`src/rtl/sd_spi_cmd_engine.sv`:
```
// sd_spi_cmd_engine: SD-card SPI-mode power-up, wake-up and single command/response engine.
module sd_spi_cmd_engine #(
  parameter int CLK_HZ         = 100000000,
  parameter int SLOW_HZ        = 400000,
  parameter int FAST_HZ        = 25000000,
  parameter int POWER_DELAY    = 1000000,
  parameter int WAKE_CYCLES    = 80,
  parameter int NCR_MAX        = 16,
  parameter int RESP_MAX_BYTES = 5
) (
  input  logic                        clk,
  input  logic                        rst_n,
  input  logic                        cmd_valid,
  output logic                        cmd_ready,
  input  logic [5:0]                  cmd_index,
  input  logic [31:0]                 cmd_arg,
  input  logic [2:0]                  resp_len,
  input  logic                        fast_mode,
  output logic                        resp_valid,
  output logic [8*RESP_MAX_BYTES-1:0] resp_data,
  output logic                        resp_timeout,
  output logic                        init_done,
  output logic                        sd_cclk,
  output logic                        sd_cmd,
  input  logic                        sd_data0,
  output logic                        sd_cs,
  output logic                        sd_reset
);
  localparam int SLOW_DIV = CLK_HZ / (2 * SLOW_HZ);
  localparam int FAST_DIV = CLK_HZ / (2 * FAST_HZ);
  localparam int DW = $clog2(SLOW_DIV > FAST_DIV ? SLOW_DIV : FAST_DIV) + 1;
  localparam int PW = $clog2(POWER_DELAY + 1);
  localparam int BW = $clog2((WAKE_CYCLES > 48 ? WAKE_CYCLES : 48) + 1);
  localparam int NW = $clog2((NCR_MAX > RESP_MAX_BYTES ? NCR_MAX : RESP_MAX_BYTES) + 1);
  localparam int RW = 8 * RESP_MAX_BYTES;
  localparam logic [DW-1:0] SLOW_H = DW'(SLOW_DIV - 1);
  localparam logic [DW-1:0] FAST_H = DW'(FAST_DIV - 1);

  typedef enum logic [3:0] {PWR_OFF, PWR_WAIT, WAKE, IDLE, SEND, POLL, READ, TRAIL, DONE} state_t;

  state_t          state_q, state_d;
  logic [DW-1:0]   div_q, div_d;
  logic            sclk_q, sclk_d;
  logic [PW-1:0]   pwr_q, pwr_d;
  logic [BW-1:0]   bit_q, bit_d;
  logic [NW-1:0]   byte_q, byte_d;
  logic [47:0]     sh_q, sh_d;
  logic [6:0]      crc_q, crc_d;
  logic [7:0]      rx_q, rx_d;
  logic [RW-1:0]   resp_q, resp_d;
  logic            to_q, to_d;
  logic [2:0]      len_q, len_d;
  logic            fast_q, fast_d;
  logic            init_q, init_d;
  logic            run, tick, rise, fall, byte_end, crc_fb;
  logic [6:0]      crc_nx;
  logic [2:0]      len_c;

  assign run      = state_q inside {WAKE, SEND, POLL, READ, TRAIL};
  assign tick     = run && div_q == (fast_q ? FAST_H : SLOW_H);
  assign rise     = tick && !sclk_q;
  assign fall     = tick && sclk_q;
  assign byte_end = fall && bit_q == BW'(7);
  assign crc_fb   = sh_q[47] ^ crc_q[6];
  assign crc_nx   = {crc_q[5:0], 1'b0} ^ {3'b000, crc_fb, 2'b00, crc_fb};
  assign len_c    = (resp_len == 3'd0) ? 3'd1 : (int'(resp_len) > RESP_MAX_BYTES) ? 3'(RESP_MAX_BYTES) : resp_len;

  always_comb begin
    state_d = state_q;
    div_d   = run ? (tick ? '0 : div_q + 1'b1) : '0;
    sclk_d  = run ? sclk_q ^ tick : 1'b0;
    pwr_d   = pwr_q;
    bit_d   = bit_q;
    byte_d  = byte_q;
    sh_d    = sh_q;
    crc_d   = crc_q;
    rx_d    = rise ? {rx_q[6:0], sd_data0} : rx_q;
    resp_d  = resp_q;
    to_d    = to_q;
    len_d   = len_q;
    fast_d  = fast_q;
    init_d  = init_q;
    case (state_q)
      PWR_OFF: state_d = PWR_WAIT;
      PWR_WAIT: begin
        pwr_d = pwr_q + 1'b1;
        if (pwr_q == PW'(POWER_DELAY - 1)) state_d = WAKE;
      end
      WAKE: if (fall) begin
        bit_d = bit_q + 1'b1;
        if (bit_q == BW'(WAKE_CYCLES - 1)) begin
          state_d = IDLE;
          init_d  = 1'b1;
          bit_d   = '0;
        end
      end
      IDLE: if (cmd_valid) begin
        state_d = SEND;
        sh_d    = {2'b01, cmd_index, cmd_arg, 8'h00};
        crc_d   = '0;
        bit_d   = '0;
        byte_d  = '0;
        resp_d  = '0;
        to_d    = 1'b0;
        len_d   = len_c;
        fast_d  = fast_mode;
      end
      SEND: if (fall) begin
        // CRC is folded in as each of the first 40 bits leaves; it then replaces the tail
        bit_d = bit_q + 1'b1;
        sh_d  = sh_q << 1;
        if (bit_q < BW'(40)) crc_d = crc_nx;
        if (bit_q == BW'(39)) sh_d = {crc_nx, 1'b1, 40'h0};
        if (bit_q == BW'(47)) begin
          state_d = POLL;
          bit_d   = '0;
        end
      end
      POLL: if (fall) begin
        bit_d = bit_q + 1'b1;
        if (byte_end) begin
          bit_d = '0;
          if (!rx_q[7]) begin
            resp_d  = (resp_q << 8) | RW'(rx_q);
            byte_d  = NW'(1);
            state_d = (len_q == 3'd1) ? TRAIL : READ;
          end else if (byte_q == NW'(NCR_MAX - 1)) begin
            state_d = TRAIL;
            to_d    = 1'b1;
            resp_d  = '1;
          end else byte_d = byte_q + 1'b1;
        end
      end
      READ: if (fall) begin
        bit_d = bit_q + 1'b1;
        if (byte_end) begin
          bit_d  = '0;
          resp_d = (resp_q << 8) | RW'(rx_q);
          byte_d = byte_q + 1'b1;
          if (byte_q + 1'b1 == NW'(len_q)) state_d = TRAIL;
        end
      end
      TRAIL: if (fall) begin
        bit_d = bit_q + 1'b1;
        if (byte_end) begin
          bit_d   = '0;
          state_d = DONE;
        end
      end
      DONE: state_d = IDLE;
      default: state_d = PWR_OFF;
    endcase
  end

  always_ff @(posedge clk) begin
    if (!rst_n) begin
      state_q <= PWR_OFF;
      div_q   <= '0;
      sclk_q  <= 1'b0;
      pwr_q   <= '0;
      bit_q   <= '0;
      byte_q  <= '0;
      sh_q    <= '0;
      crc_q   <= '0;
      rx_q    <= '0;
      resp_q  <= '0;
      to_q    <= 1'b0;
      len_q   <= '0;
      fast_q  <= 1'b0;
      init_q  <= 1'b0;
    end else begin
      state_q <= state_d;
      div_q   <= div_d;
      sclk_q  <= sclk_d;
      pwr_q   <= pwr_d;
      bit_q   <= bit_d;
      byte_q  <= byte_d;
      sh_q    <= sh_d;
      crc_q   <= crc_d;
      rx_q    <= rx_d;
      resp_q  <= resp_d;
      to_q    <= to_d;
      len_q   <= len_d;
      fast_q  <= fast_d;
      init_q  <= init_d;
    end
  end

  assign cmd_ready    = state_q == IDLE;
  assign resp_valid   = state_q == DONE;
  assign resp_data    = resp_q;
  assign resp_timeout = to_q;
  assign init_done    = init_q;
  assign sd_cclk      = sclk_q;
  assign sd_cmd       = (state_q == SEND) ? sh_q[47] : 1'b1;
  assign sd_cs        = !(state_q inside {SEND, POLL, READ});
  assign sd_reset     = state_q == PWR_OFF;
endmodule

```
`config.mk`:
```
export PLATFORM = asap7
export DESIGN_NAME = sd_spi_cmd_engine
export DESIGN_NICKNAME = d
export VERILOG_FILES = /design/src/rtl/sd_spi_cmd_engine.sv
export SDC_FILE = /design/constraint.sdc
export NUM_CORES = 1
export LEC_CHECK = 0
export ABC_AREA = 1
export BUFFER_PORTS_ARGS = -buffer_cell BUFx2_ASAP7_75t_R
export CAP_MARGIN = 15
export CELL_PAD_IN_SITES_DETAIL_PLACEMENT = 0
export CELL_PAD_IN_SITES_GLOBAL_PLACEMENT = 1
export CORE_MARGIN = 2.5
export CORE_UTILIZATION = 40
export CORNER = WC
export CTS_CLUSTER_DIAMETER = 10
export CTS_CLUSTER_SIZE = 16
export DETAILED_ROUTE_END_ITERATION = 8
export HOLD_SLACK_MARGIN = 3.0
export PLACE_DENSITY_LB_ADDON = 0.05
export SYNTH_ARGS = -nofsm -noshare
export SYNTH_HDL_FRONTEND = slang
export SYNTH_SLANG_ARGS = --single-unit
export TNS_END_PERCENT = 5
```
`constraint.sdc`:
```
# times in ps, capacitances in fF
create_clock -name clk -period 1440 [get_ports clk]
set_input_delay 360 -clock clk [delete_from_list [all_inputs] [get_ports clk]]
set_output_delay 360 -clock clk [all_outputs]
set_load 5 [all_outputs]
```
==> flow_metrics.env, run 1 <==
export IMPL_postCtsSetupBuffers=0
export IMPL_top_usage_layer="M2"
export IMPL_synth_top_area_share_pct=33.6
export IMPL_worstSetupPathType="register to output pin"
export IMPL_synth_top_cells_by_area="DFFHQNx1 (34%), OA21x2 (10%), OAI21x1 (5.7%)"
export IMPL_fin_crit_sh_pct=61.2
export IMPL_crit_required_ps=1080
export IMPL_p_leak_nw=1880
export IMPL_place_gp_congestion=0.527
export IMPL_timing_fmax_mhz=1130
export IMPL_pre_cts_slack_ps=479
export IMPL_status="finished clean"
export IMPL_cts_sinks=146
export IMPL_die_h_um=22.8
export IMPL_clkPwrFrac_pct=31.1
export IMPL_antenna_left=0
export IMPL_hpwl_um=1800
export IMPL_ys_seq_area_share_pct=33.6
export IMPL_clockBufferDepth=2
export IMPL_seq_area_um2=42.6
export IMPL_grt_pass1_wl_um=4040
export IMPL_synth_warnings=1
export IMPL_cap_violations=0
export IMPL_totalWireLength_um=2560
export IMPL_synth_fa_ha_area_share_pct=0
export IMPL_placedCellCount=1205
export IMPL_io_pins=94
export IMPL_synth_common_cells="INVx1 (157), DFFHQNx1 (146), OA21x2 (129)"
export IMPL_internal_power_uw=205
export IMPL_multiInputGateArea_um2=71.6
export IMPL_worst_r2r_path_depth=9
export IMPL_syn_to_final_growth_pct=8.86
export IMPL_swShare_pct=31.9
export IMPL_async_flop_share_pct=0
export IMPL_drv_slew=0
export IMPL_clk_pin_slew_ps=25
export IMPL_final_instance_count_excl_fill=1234
export IMPL_post_synth_cell_area_avg_um2=0.122
export IMPL_yosys_area_top_type="DFFHQNx1"
export IMPL_end_kind="output pin"
export IMPL_syn_inst=1039
export IMPL_rsz0062_at_grt="no"
export IMPL_n_fill_cell=1649
export IMPL_synth_xor_area_share_pct=2.15
export IMPL_path_max_fanout=15
export IMPL_core_um2=311
export IMPL_synth_comb_area_leader="compound AO/OA/AOI/OAI gates"
export IMPL_nets=1140
export IMPL_worst_setup_path_start_kind="register"
export IMPL_initialDrtViolationCount=136
export IMPL_p_sw_uw=97.2
export IMPL_seqPwrFrac_pct=38.7
export IMPL_insertion_delay_ps=126
export IMPL_dieWidth_um=22.8
export IMPL_pwr_share_comb_pct=30.2
export IMPL_grt_use_m3_pct=11.1
export IMPL_cts_root_buf="BUFx4"
export IMPL_cts_resized=0
export IMPL_die_area_um2=519
export IMPL_synth_cell_types=32
export IMPL_grt_pass1_vias=7782
export IMPL_grt_use_total_pct=6.03
export IMPL_skew_ps=9.50
export IMPL_drt_wirelength_per_cell_um=2.08
export IMPL_hold_depth=1
export IMPL_synth_most_common_cell="INVx1"
export IMPL_tightestPinTransition_ps=280
export IMPL_finalSetupViolCount=0
export IMPL_ctsHtreeMaxLevel=4
export IMPL_viasPerCell=6.65
export IMPL_finalCriticalPeriod_ps=881
export IMPL_overflow=0
export IMPL_portBuffers=93
export IMPL_rows=65
export IMPL_peakVddDrop_v=0.000721
export IMPL_power_density_nw_per_um2=2210
export IMPL_drt_first_pass_iters=3
export IMPL_drc=0
export IMPL_drive_gt1_share_pct=35.5
export IMPL_synth_ff_latch_count=146
export IMPL_grt_use_m2_pct=14.9
export IMPL_synth_compound_area_share_pct=28.2
export IMPL_use_m4_pct=1.82
export IMPL_synth_area_um2=127
export IMPL_cts_hold_buf=0
export IMPL_fin_setup_tns_ps=0
export IMPL_grt_max_degree=65
export IMPL_synth_simple_area_share_pct=26.2
export IMPL_insertedDiodeCount=0
export IMPL_syn_num_nets=1085
export IMPL_vias=8202
export IMPL_slew_headroom_pct=12.3
export IMPL_start_util_pct=40.7
export IMPL_cp_arrival_ps=521
export IMPL_tritoncts="built"
export IMPL_hp_class="register to register"
export IMPL_setup_ws_ps=559
export IMPL_finalHoldViolCount=0
export IMPL_numCtsBuffers=17
export IMPL_postSynth_topFlopCell="DFFHQNx1"
==> power groups by stage <==
stage	sequential, mW	combinational, mW	clock (mW)
floorplan	0.120	0.0804	0
finish	0.118	0.0919	0.0947
detailed placement	0.121	0.0930	0
global route	0.118	0.0972	0.0995
CTS	0.118	0.0934	0.0964
global placement	0.121	0.0931	0
==> registers in the layout (all words and copies together), names as in the netlist, 3 cells and up <==
name / cells
resp_data: 40
sh_q: 40
pwr_q: 20
div_q: 8
rx_q: 8
bit_q: 7
crc_q: 7
byte_q: 5
state_q: 4
len_q: 3
==> layer usage <==
| metal | vias to the layer above | routed length (um) |
|---|---|---|
| M3 | 237 | 1150 |
| M6 | 0 | 0 |
| M5 | 0 | 63 |
| M2 | 4429 | 1190 |
| M1 | 3473 | - |
| M4 | 63 | 156 |
| M7 | - | 0 |
==> placed cells by master (no fill, tap or decap) <==
master,instances
INVx1,154
DFFHQNx1,146
OA21x2,129
BUFx2,96
NOR2x1,76
NAND2x1,69
OAI21x1,62
AND2x2,58
AOI21x1,48
AO21x1,39
AO22x1,36
AND3x1,28
NAND3x1,25
NOR2x2,25
BUFx10,18
OR3x1,16
XOR2x2,15
OA211x2,11
AND2x4,11
INVx3,7
NOR3x1,5
INVx2,5
OR4x1,3
OR2x2,3
AND4x1,3
XNOR2x2,2
NAND2x2,2
BUFx4f,2
BUFx24,2
BUFx3,2
AOI22x1,1
AOI211x1,1
NAND3x2,1
BUFx4,1
INVx5,1
BUFx5,1
==> stage by stage <==
step                      utilization [%]  cell area, um^2  hold slack [ps]  total power [mW]
after global routing                 44.3              138             81.2             0.315
after floorplan                         -              127             75.6             0.201
after detailed placement             42.6              132             78.7             0.214
final                                44.3              138             79.7             0.304
after CTS                            44.3              138             79.0             0.308
after global placement               42.6              132             77.5             0.214
==> final timing paths <==
| check | slack (ps) | from | endpoint |
|---|---|---|---|
| worst max-delay path | 559 | state_q[3] | sd_cmd |
| worst min-delay path | 80 | resp_timeout | resp_timeout |
| worst max register to register | 594 | state_q[0] | resp_data[33] |
| worst min register to register | 80 | resp_timeout | resp_timeout |
==> cell type report <==
type	count	area share [%]
repair buffers	99	5.29
clock buffers	23	3.55
multi-input cells	669	52.0
well taps	130	2.75
clock inverters	6	0.339
inverters	161	5.21
flip-flops and latches	146	30.9
==> cells by family (layout without fill, tap and decap cells) <==
group                  Yosys count  count (layout)
AO/OA/AOI/OAI                  327             327
AND/OR/NAND/NOR                325             325
buffers and inverters          224             289
flip-flops                     146             146
XOR/XNOR                        17              17
==> critical path: stages, from the launching register on <==
cell and delay [ps]:
DFFHQNx1 98, INVx1 41, NOR2x1 44, INVx1 27, NOR2x1 17, BUFx2 74
NAND2x1 39, BUFx2 50
No activity file was read; power rests on OpenSTA's default activity.
==> run 2: changes to the inputs <==
--- a/config.mk
+++ b/config.mk
@@ -5,7 +5,7 @@
 export SDC_FILE = /design/constraint.sdc
 export NUM_CORES = 1
 export LEC_CHECK = 0
-export ABC_AREA = 1
+export ABC_AREA = 0
 export BUFFER_PORTS_ARGS = -buffer_cell BUFx2_ASAP7_75t_R
 export CAP_MARGIN = 15
 export CELL_PAD_IN_SITES_DETAIL_PLACEMENT = 0
==> constraint.sdc (replaced) <==
# times in ps, capacitances in fF
create_clock -name clk -period 855 [get_ports clk]
set_input_delay 213.75 -clock clk [delete_from_list [all_inputs] [get_ports clk]]
set_output_delay 213.75 -clock clk [all_outputs]
set_load 5 [all_outputs]
==> run 2 against run 1 <==
Net effect: area after synthesis decreased by 11%; hold slack improved by 17 ps; register-to-register slack worse by 410 ps; routed wire length fell by 9.1%; global-route usage down 0.27 points; clock power grew 87%; die area decreased by 8.8%; critical path type unchanged; critical endpoint unchanged.
==> flow_metrics.env, run 2 <==
export IMPL_antenna_left=0
export IMPL_dr_wl_m3_um=1000
export IMPL_initialDrtViolationCount=297
export IMPL_die_h_um=21.8
export IMPL_synth_most_common_cell="BUFx2"
export IMPL_syn_inst=933
export IMPL_yosys_area_top_type="DFFHQNx1"
export IMPL_rsz0062_at_grt="no"
export IMPL_nets=944
export IMPL_synth_area_um2=112
export IMPL_worstSetupPathType="register to output pin"
export IMPL_cts_sinks=146
export IMPL_crit_required_ps=641
export IMPL_wl_m2_um=1040
export IMPL_synth_top_cells_by_area="DFFHQNx1 (38%), OA211x2 (10%), BUFx2 (9.9%)"
export IMPL_cts_root_buf="BUFx4"
export IMPL_timing_fmax_mhz=1400
export IMPL_clk_pin_slew_ps=25
export IMPL_tightestPinTransition_ps=235
export IMPL_worst_setup_path_start_kind="register"
export IMPL_placedCellCount=1001
export IMPL_grt_max_degree=76
export IMPL_grt_pass1_vias=6893
export IMPL_clockBufferDepth=2
export IMPL_peakVddDrop_v=0.00251
export IMPL_place_gp_congestion=0.533
export IMPL_totalWireLength_um=2330
export IMPL_grt_pass1_wl_um=3580
export IMPL_drt_wirelength_per_cell_um=2.25
export IMPL_numCtsBuffers=17
export IMPL_synth_top_area_share_pct=37.9
export IMPL_finalPower_uw=641
export IMPL_layout_commonest_cell="DFFHQNx1"
export IMPL_finalSetupViolCount=0
export IMPL_finalHoldViolCount=0
export IMPL_ys_seq_area_share_pct=37.9
export IMPL_fin_setup_tns_ps=0
export IMPL_start_util_pct=40.9
export IMPL_insertion_delay_ps=124
export IMPL_ctsHtreeMaxLevel=4
export IMPL_hpwl_um=1640
export IMPL_drt_first_pass_iters=4
export IMPL_drc=0
export IMPL_fin_crit_sh_pct=83.6
export IMPL_dieWidth_um=21.8
export IMPL_rows=61
export IMPL_p_leak_nw=1600
export IMPL_die_area_um2=474
export IMPL_wl_m4_um=181
export IMPL_portBuffers=93
export IMPL_async_flop_share_pct=0
export IMPL_skew_ps=8.93
export IMPL_synth_common_cells="BUFx2 (152), DFFHQNx1 (146), INVx1 (116)"
export IMPL_cts_resized=0
export IMPL_core_um2=275
export IMPL_viasPerCell=7.35
export IMPL_drv_slew=0
export IMPL_tritoncts="built"
export IMPL_overflow=0
export IMPL_hp_class="register to register"
export IMPL_fin_util_pct=43.4
export IMPL_synth_cell_types=30
export IMPL_syn_num_nets=979
export IMPL_cp_arrival_ps=501
export IMPL_power_density_nw_per_um2=5380
export IMPL_end_kind="output pin"
export IMPL_post_synth_cell_area_avg_um2=0.121
export IMPL_postSynth_topFlopCell="DFFHQNx1"
export IMPL_vias=7588
export IMPL_drive_gt1_share_pct=37.9
export IMPL_postCtsSetupBuffers=0
export IMPL_cap_violations=0
export IMPL_path_max_fanout=9
export IMPL_cts_hold_buf=0
export IMPL_final_cell_mix="DFFHQNx1 (146), INVx1 (116), OA211x2 (101)"
export IMPL_io_pins=94
export IMPL_hold_ws_ps=96.7
export IMPL_status="finished clean"
export IMPL_synth_warnings=1
export IMPL_finalCriticalPeriod_ps=715
export IMPL_syn_to_final_growth_pct=5.96
export IMPL_synth_ff_latch_count=146
export IMPL_grt_use_total_pct=5.76
export IMPL_slew_headroom_pct=26.4
export IMPL_final_instance_count_excl_fill=1033
export IMPL_insertedDiodeCount=0
==> run 2: changes by cell type after synthesis, moves of 25 or more <==
cell,change
OAI21x1,-50
AO221x1,+33
AO22x1,-34
AOI21x1,-44
INVx1,-41
OA21x2,-75
AND2x2,-29
OA211x2,+90
BUFx2,+102
NOR2x1,-57
NOR2x2,-25
==> run 2: cell families (layout without fill, tap and decap cells) <==
logic type,after synthesis,in the layout,share of synthesized area [%]
compound gates,260,260,26.1
xor+xnor,17,17,2.44
flops,146,146,37.9
buf+inv,272,250,14.7
simple gates,238,238,19.0
==> run 2: critical path: stages, from the launching register on <==
cell and delay [ps]:
DFFHQNx1 113, INVx1 51, AND2x2 56, AND3x1 81
NAND2x1 25, BUFx2 48
==> run 2: final timing paths <==
kind                 from           end  slack [ps]  cells past startpoint
max            state_q[2]        sd_cmd         140                      5
max reg2reg    state_q[1]     pwr_q[12]         187                      8
min          resp_timeout  resp_timeout          97                      1
min reg2reg  resp_timeout  resp_timeout          97                      1
==> run 2: stage by stage <==
stage	setup WS, ps	area (um^2)
6_report	140	119
5_1_grt	111	119
4_1_cts	133	119
3_5_place_dp	195	112
3_3_place_gp	199	112
2_1_floorplan	253	112
==> run 2: power breakdown <==
group	total (mW)	switching [mW]	internal [mW]
sequential	0.238	0.0227	0.215
combinational	0.226	0.130	0.0951
clock	0.177	0.0734	0.103
total	0.641	0.226	0.413
==> run 2: cell type report <==
type	count	area (um^2)
clock buffer	21	4.88
clock inverter	11	2.07
fill	1432	156
inverter	118	5.19
multi-input combinational	515	53.4
sequential	146	42.6
tap	122	3.56
timing repair buffer	100	7.48
==> run 2: metal layers <==
metal,global-route usage [%],up-vias,share of wire (%)
M7,0,-,0
M2,14.1,4109,45
M1,-,3046,-
M4,2.04,85,7.8
M6,0,0,0
M3,10.0,348,43
M5,2.12,0,4.5
==> run 3: changes to the inputs <==
==> constraint.sdc (replaced) <==
# times in ps, capacitances in fF
create_clock -name clk -period 680 [get_ports clk]
set_input_delay 170 -clock clk [delete_from_list [all_inputs] [get_ports clk]]
set_output_delay 170 -clock clk [all_outputs]
set_load 5 [all_outputs]
==> run 3 against run 2 <==
Net effect: cell count increased by 1.1%; sequential cell count did not move; core utilization up 0.12 points; via count increased by 0.66%; clock skew increased by 0.51 ps; non-clock buffer count is 11 higher; first-iteration DRC count grew 0.67%; critical path depth stayed put; die area is the same; final area up 0.27%.
==> flow_metrics.env, run 3 (synthesis gave the netlist of run 2 again) <==
export IMPL_viasPerCell=7.32
export IMPL_core_um2=275
export IMPL_drt_wirelength_per_cell_um=2.26
export IMPL_cp_arrival_ps=484
export IMPL_crit_chain="INVx1 > AND2x2 > AND3x1 > NAND2x1 > BUFx2"
export IMPL_swShare_pct=33.6
export IMPL_p_sw_uw=276
export IMPL_setup_ws_ps=26.1
export IMPL_totalWireLength_um=2360
export IMPL_portBuffers=93
export IMPL_timing_fmax_mhz=1530
export IMPL_pwr_share_comb_pct=35.4
export IMPL_grt_pass1_vias=7128
export IMPL_die_h_um=21.8
export IMPL_cap_violations=0
export IMPL_grt_pass1_wl_um=3690
export IMPL_reg2reg_from="state_q[1]"
export IMPL_placedCellCount=1009
export IMPL_place_gp_congestion=0.512
export IMPL_ff2ff_setup_slack_ps=49
export IMPL_cts_resized=0
export IMPL_end_kind="output pin"
export IMPL_finalPower_uw=822
export IMPL_start_util_pct=40.9
export IMPL_numCtsBuffers=17
export IMPL_grt_use_total_pct=5.90
export IMPL_initialDrtViolationCount=299
export IMPL_rows=61
export IMPL_final_instance_count_excl_fill=1044
export IMPL_tritoncts="built"
export IMPL_syn_to_final_growth_pct=6.25
export IMPL_pre_cts_slack_ps=63.2
export IMPL_clk_pin_slew_ps=24
export IMPL_hp_class="register to register"
export IMPL_max_stage_delay_ps=109
export IMPL_clkPwrFrac_pct=28.3
export IMPL_insertion_delay_ps=125
export IMPL_dpl_cell_area_um2=113
export IMPL_overflow=0
export IMPL_worst_r2r_path_depth=9
export IMPL_r2r_end="resp_data[20]"
export IMPL_io_pins=94
export IMPL_finalCriticalPeriod_ps=654
export IMPL_status="finished clean"
export IMPL_drt_first_pass_iters=4
export IMPL_postCtsSetupBuffers=0
export IMPL_cts_sinks=146
export IMPL_crit_slowest_cell="DFFHQNx1"
export IMPL_crit_required_ps=510
export IMPL_fin_setup_tns_ps=0
export IMPL_die_area_um2=474
export IMPL_dieWidth_um=21.8
export IMPL_fin_crit_sh_pct=96.2
export IMPL_worst_setup_path_start_kind="register"
export IMPL_slew_headroom_pct=23.0
export IMPL_vias=7638
export IMPL_path_max_fanout=7
export IMPL_cts_hold_buf=0
export IMPL_drv_slew=0
export IMPL_p_leak_nw=1630
export IMPL_tightestPinTransition_ps=246
export IMPL_final_cell_mix="DFFHQNx1 (146), INVx1 (116), BUFx2 (111)"
export IMPL_antenna_left=0
export IMPL_nets=955
export IMPL_drive_gt1_share_pct=38.6
export IMPL_worstSetupPathType="register to output pin"
export IMPL_peakVddDrop_v=0.00412
export IMPL_fin_util_pct=43.5
export IMPL_skew_ps=9.44
export IMPL_cp_startpoint="state_q[2]"
export IMPL_finalSetupViolCount=0
export IMPL_power_density_nw_per_um2=6880
export IMPL_cts_root_buf="BUFx4"
export IMPL_ctsHtreeMaxLevel=4
export IMPL_drc=0
export IMPL_seqPwrFrac_pct=36.2
export IMPL_insertedDiodeCount=0
export IMPL_crit_path_end="sd_cmd"
export IMPL_internal_power_uw=544
export IMPL_clockBufferDepth=2
export IMPL_hold_ws_ps=95.0
export IMPL_finalHoldViolCount=0
export IMPL_grt_max_degree=80
export IMPL_fin_area_um2=119
export IMPL_layout_commonest_cell="DFFHQNx1"
export IMPL_hpwl_um=1650
==> run 3: cell types whose count changed in the layout (fill, tap and decap cells not counted), sizes merged <==
cell | previous run | this run
INV | 125 | 124
BUF | 121 | 137
CKINVDC | 4 | 0
==> run 3: power groups by stage <==
| stage | logic [mW] | clock network (mW) | registers (mW) |
|---|---|---|---|
| 5_1_grt | 0.309 | 0.242 | 0.300 |
| 4_1_cts | 0.292 | 0.236 | 0.298 |
| 3_3_place_gp | 0.289 | 0 | 0.305 |
| 6_report | 0.291 | 0.233 | 0.298 |
| 2_1_floorplan | 0.269 | 0 | 0.301 |
| 3_5_place_dp | 0.290 | 0 | 0.305 |
==> run 3: worst min path at each step <==
stage,start,to,slack [ps],cells after the start
6_report,resp_timeout,resp_timeout,95,1
5_1_grt,sd_data0,rx_q[0],88,2
4_1_cts,sd_data0,rx_q[0],92,2
3_5_place_dp,resp_timeout,resp_timeout,93,1
3_3_place_gp,bit_q[2],bit_q[2],97,2
2_1_floorplan,resp_timeout,resp_timeout,83,1
==> run 3: final cells by class <==
type,instances,area (um^2)
fill,1448,155
clock inverter,6,0.539
clock buffer,26,5.98
tap,122,3.56
sequential,146,42.6
inverter,118,5.19
timing repair buffer,111,8.24
multi-input combinational,515,53.4
==> run 3: layer usage <==
layer  vias to the layer above  track usage (%)  part of all wire, %  routed length, um
M7                           -                0                    0                  0
M6                           0                0                    0                  0
M5                           2             2.06                  4.2                 99
M4                          82             2.07                  7.6                180
M3                         341             10.6                   45               1050
M2                        4145             14.2                   44               1030
M1                        3068                -                    -                  -
==> run 3: critical path: cells and delay by family (launching register included) <==
| family | cells | cell delay (ps) |
|---|---|---|
| buffers and inverters | 2 | 100 |
| flip-flops | 1 | 109 |
| AND/OR/NAND/NOR | 3 | 149 |
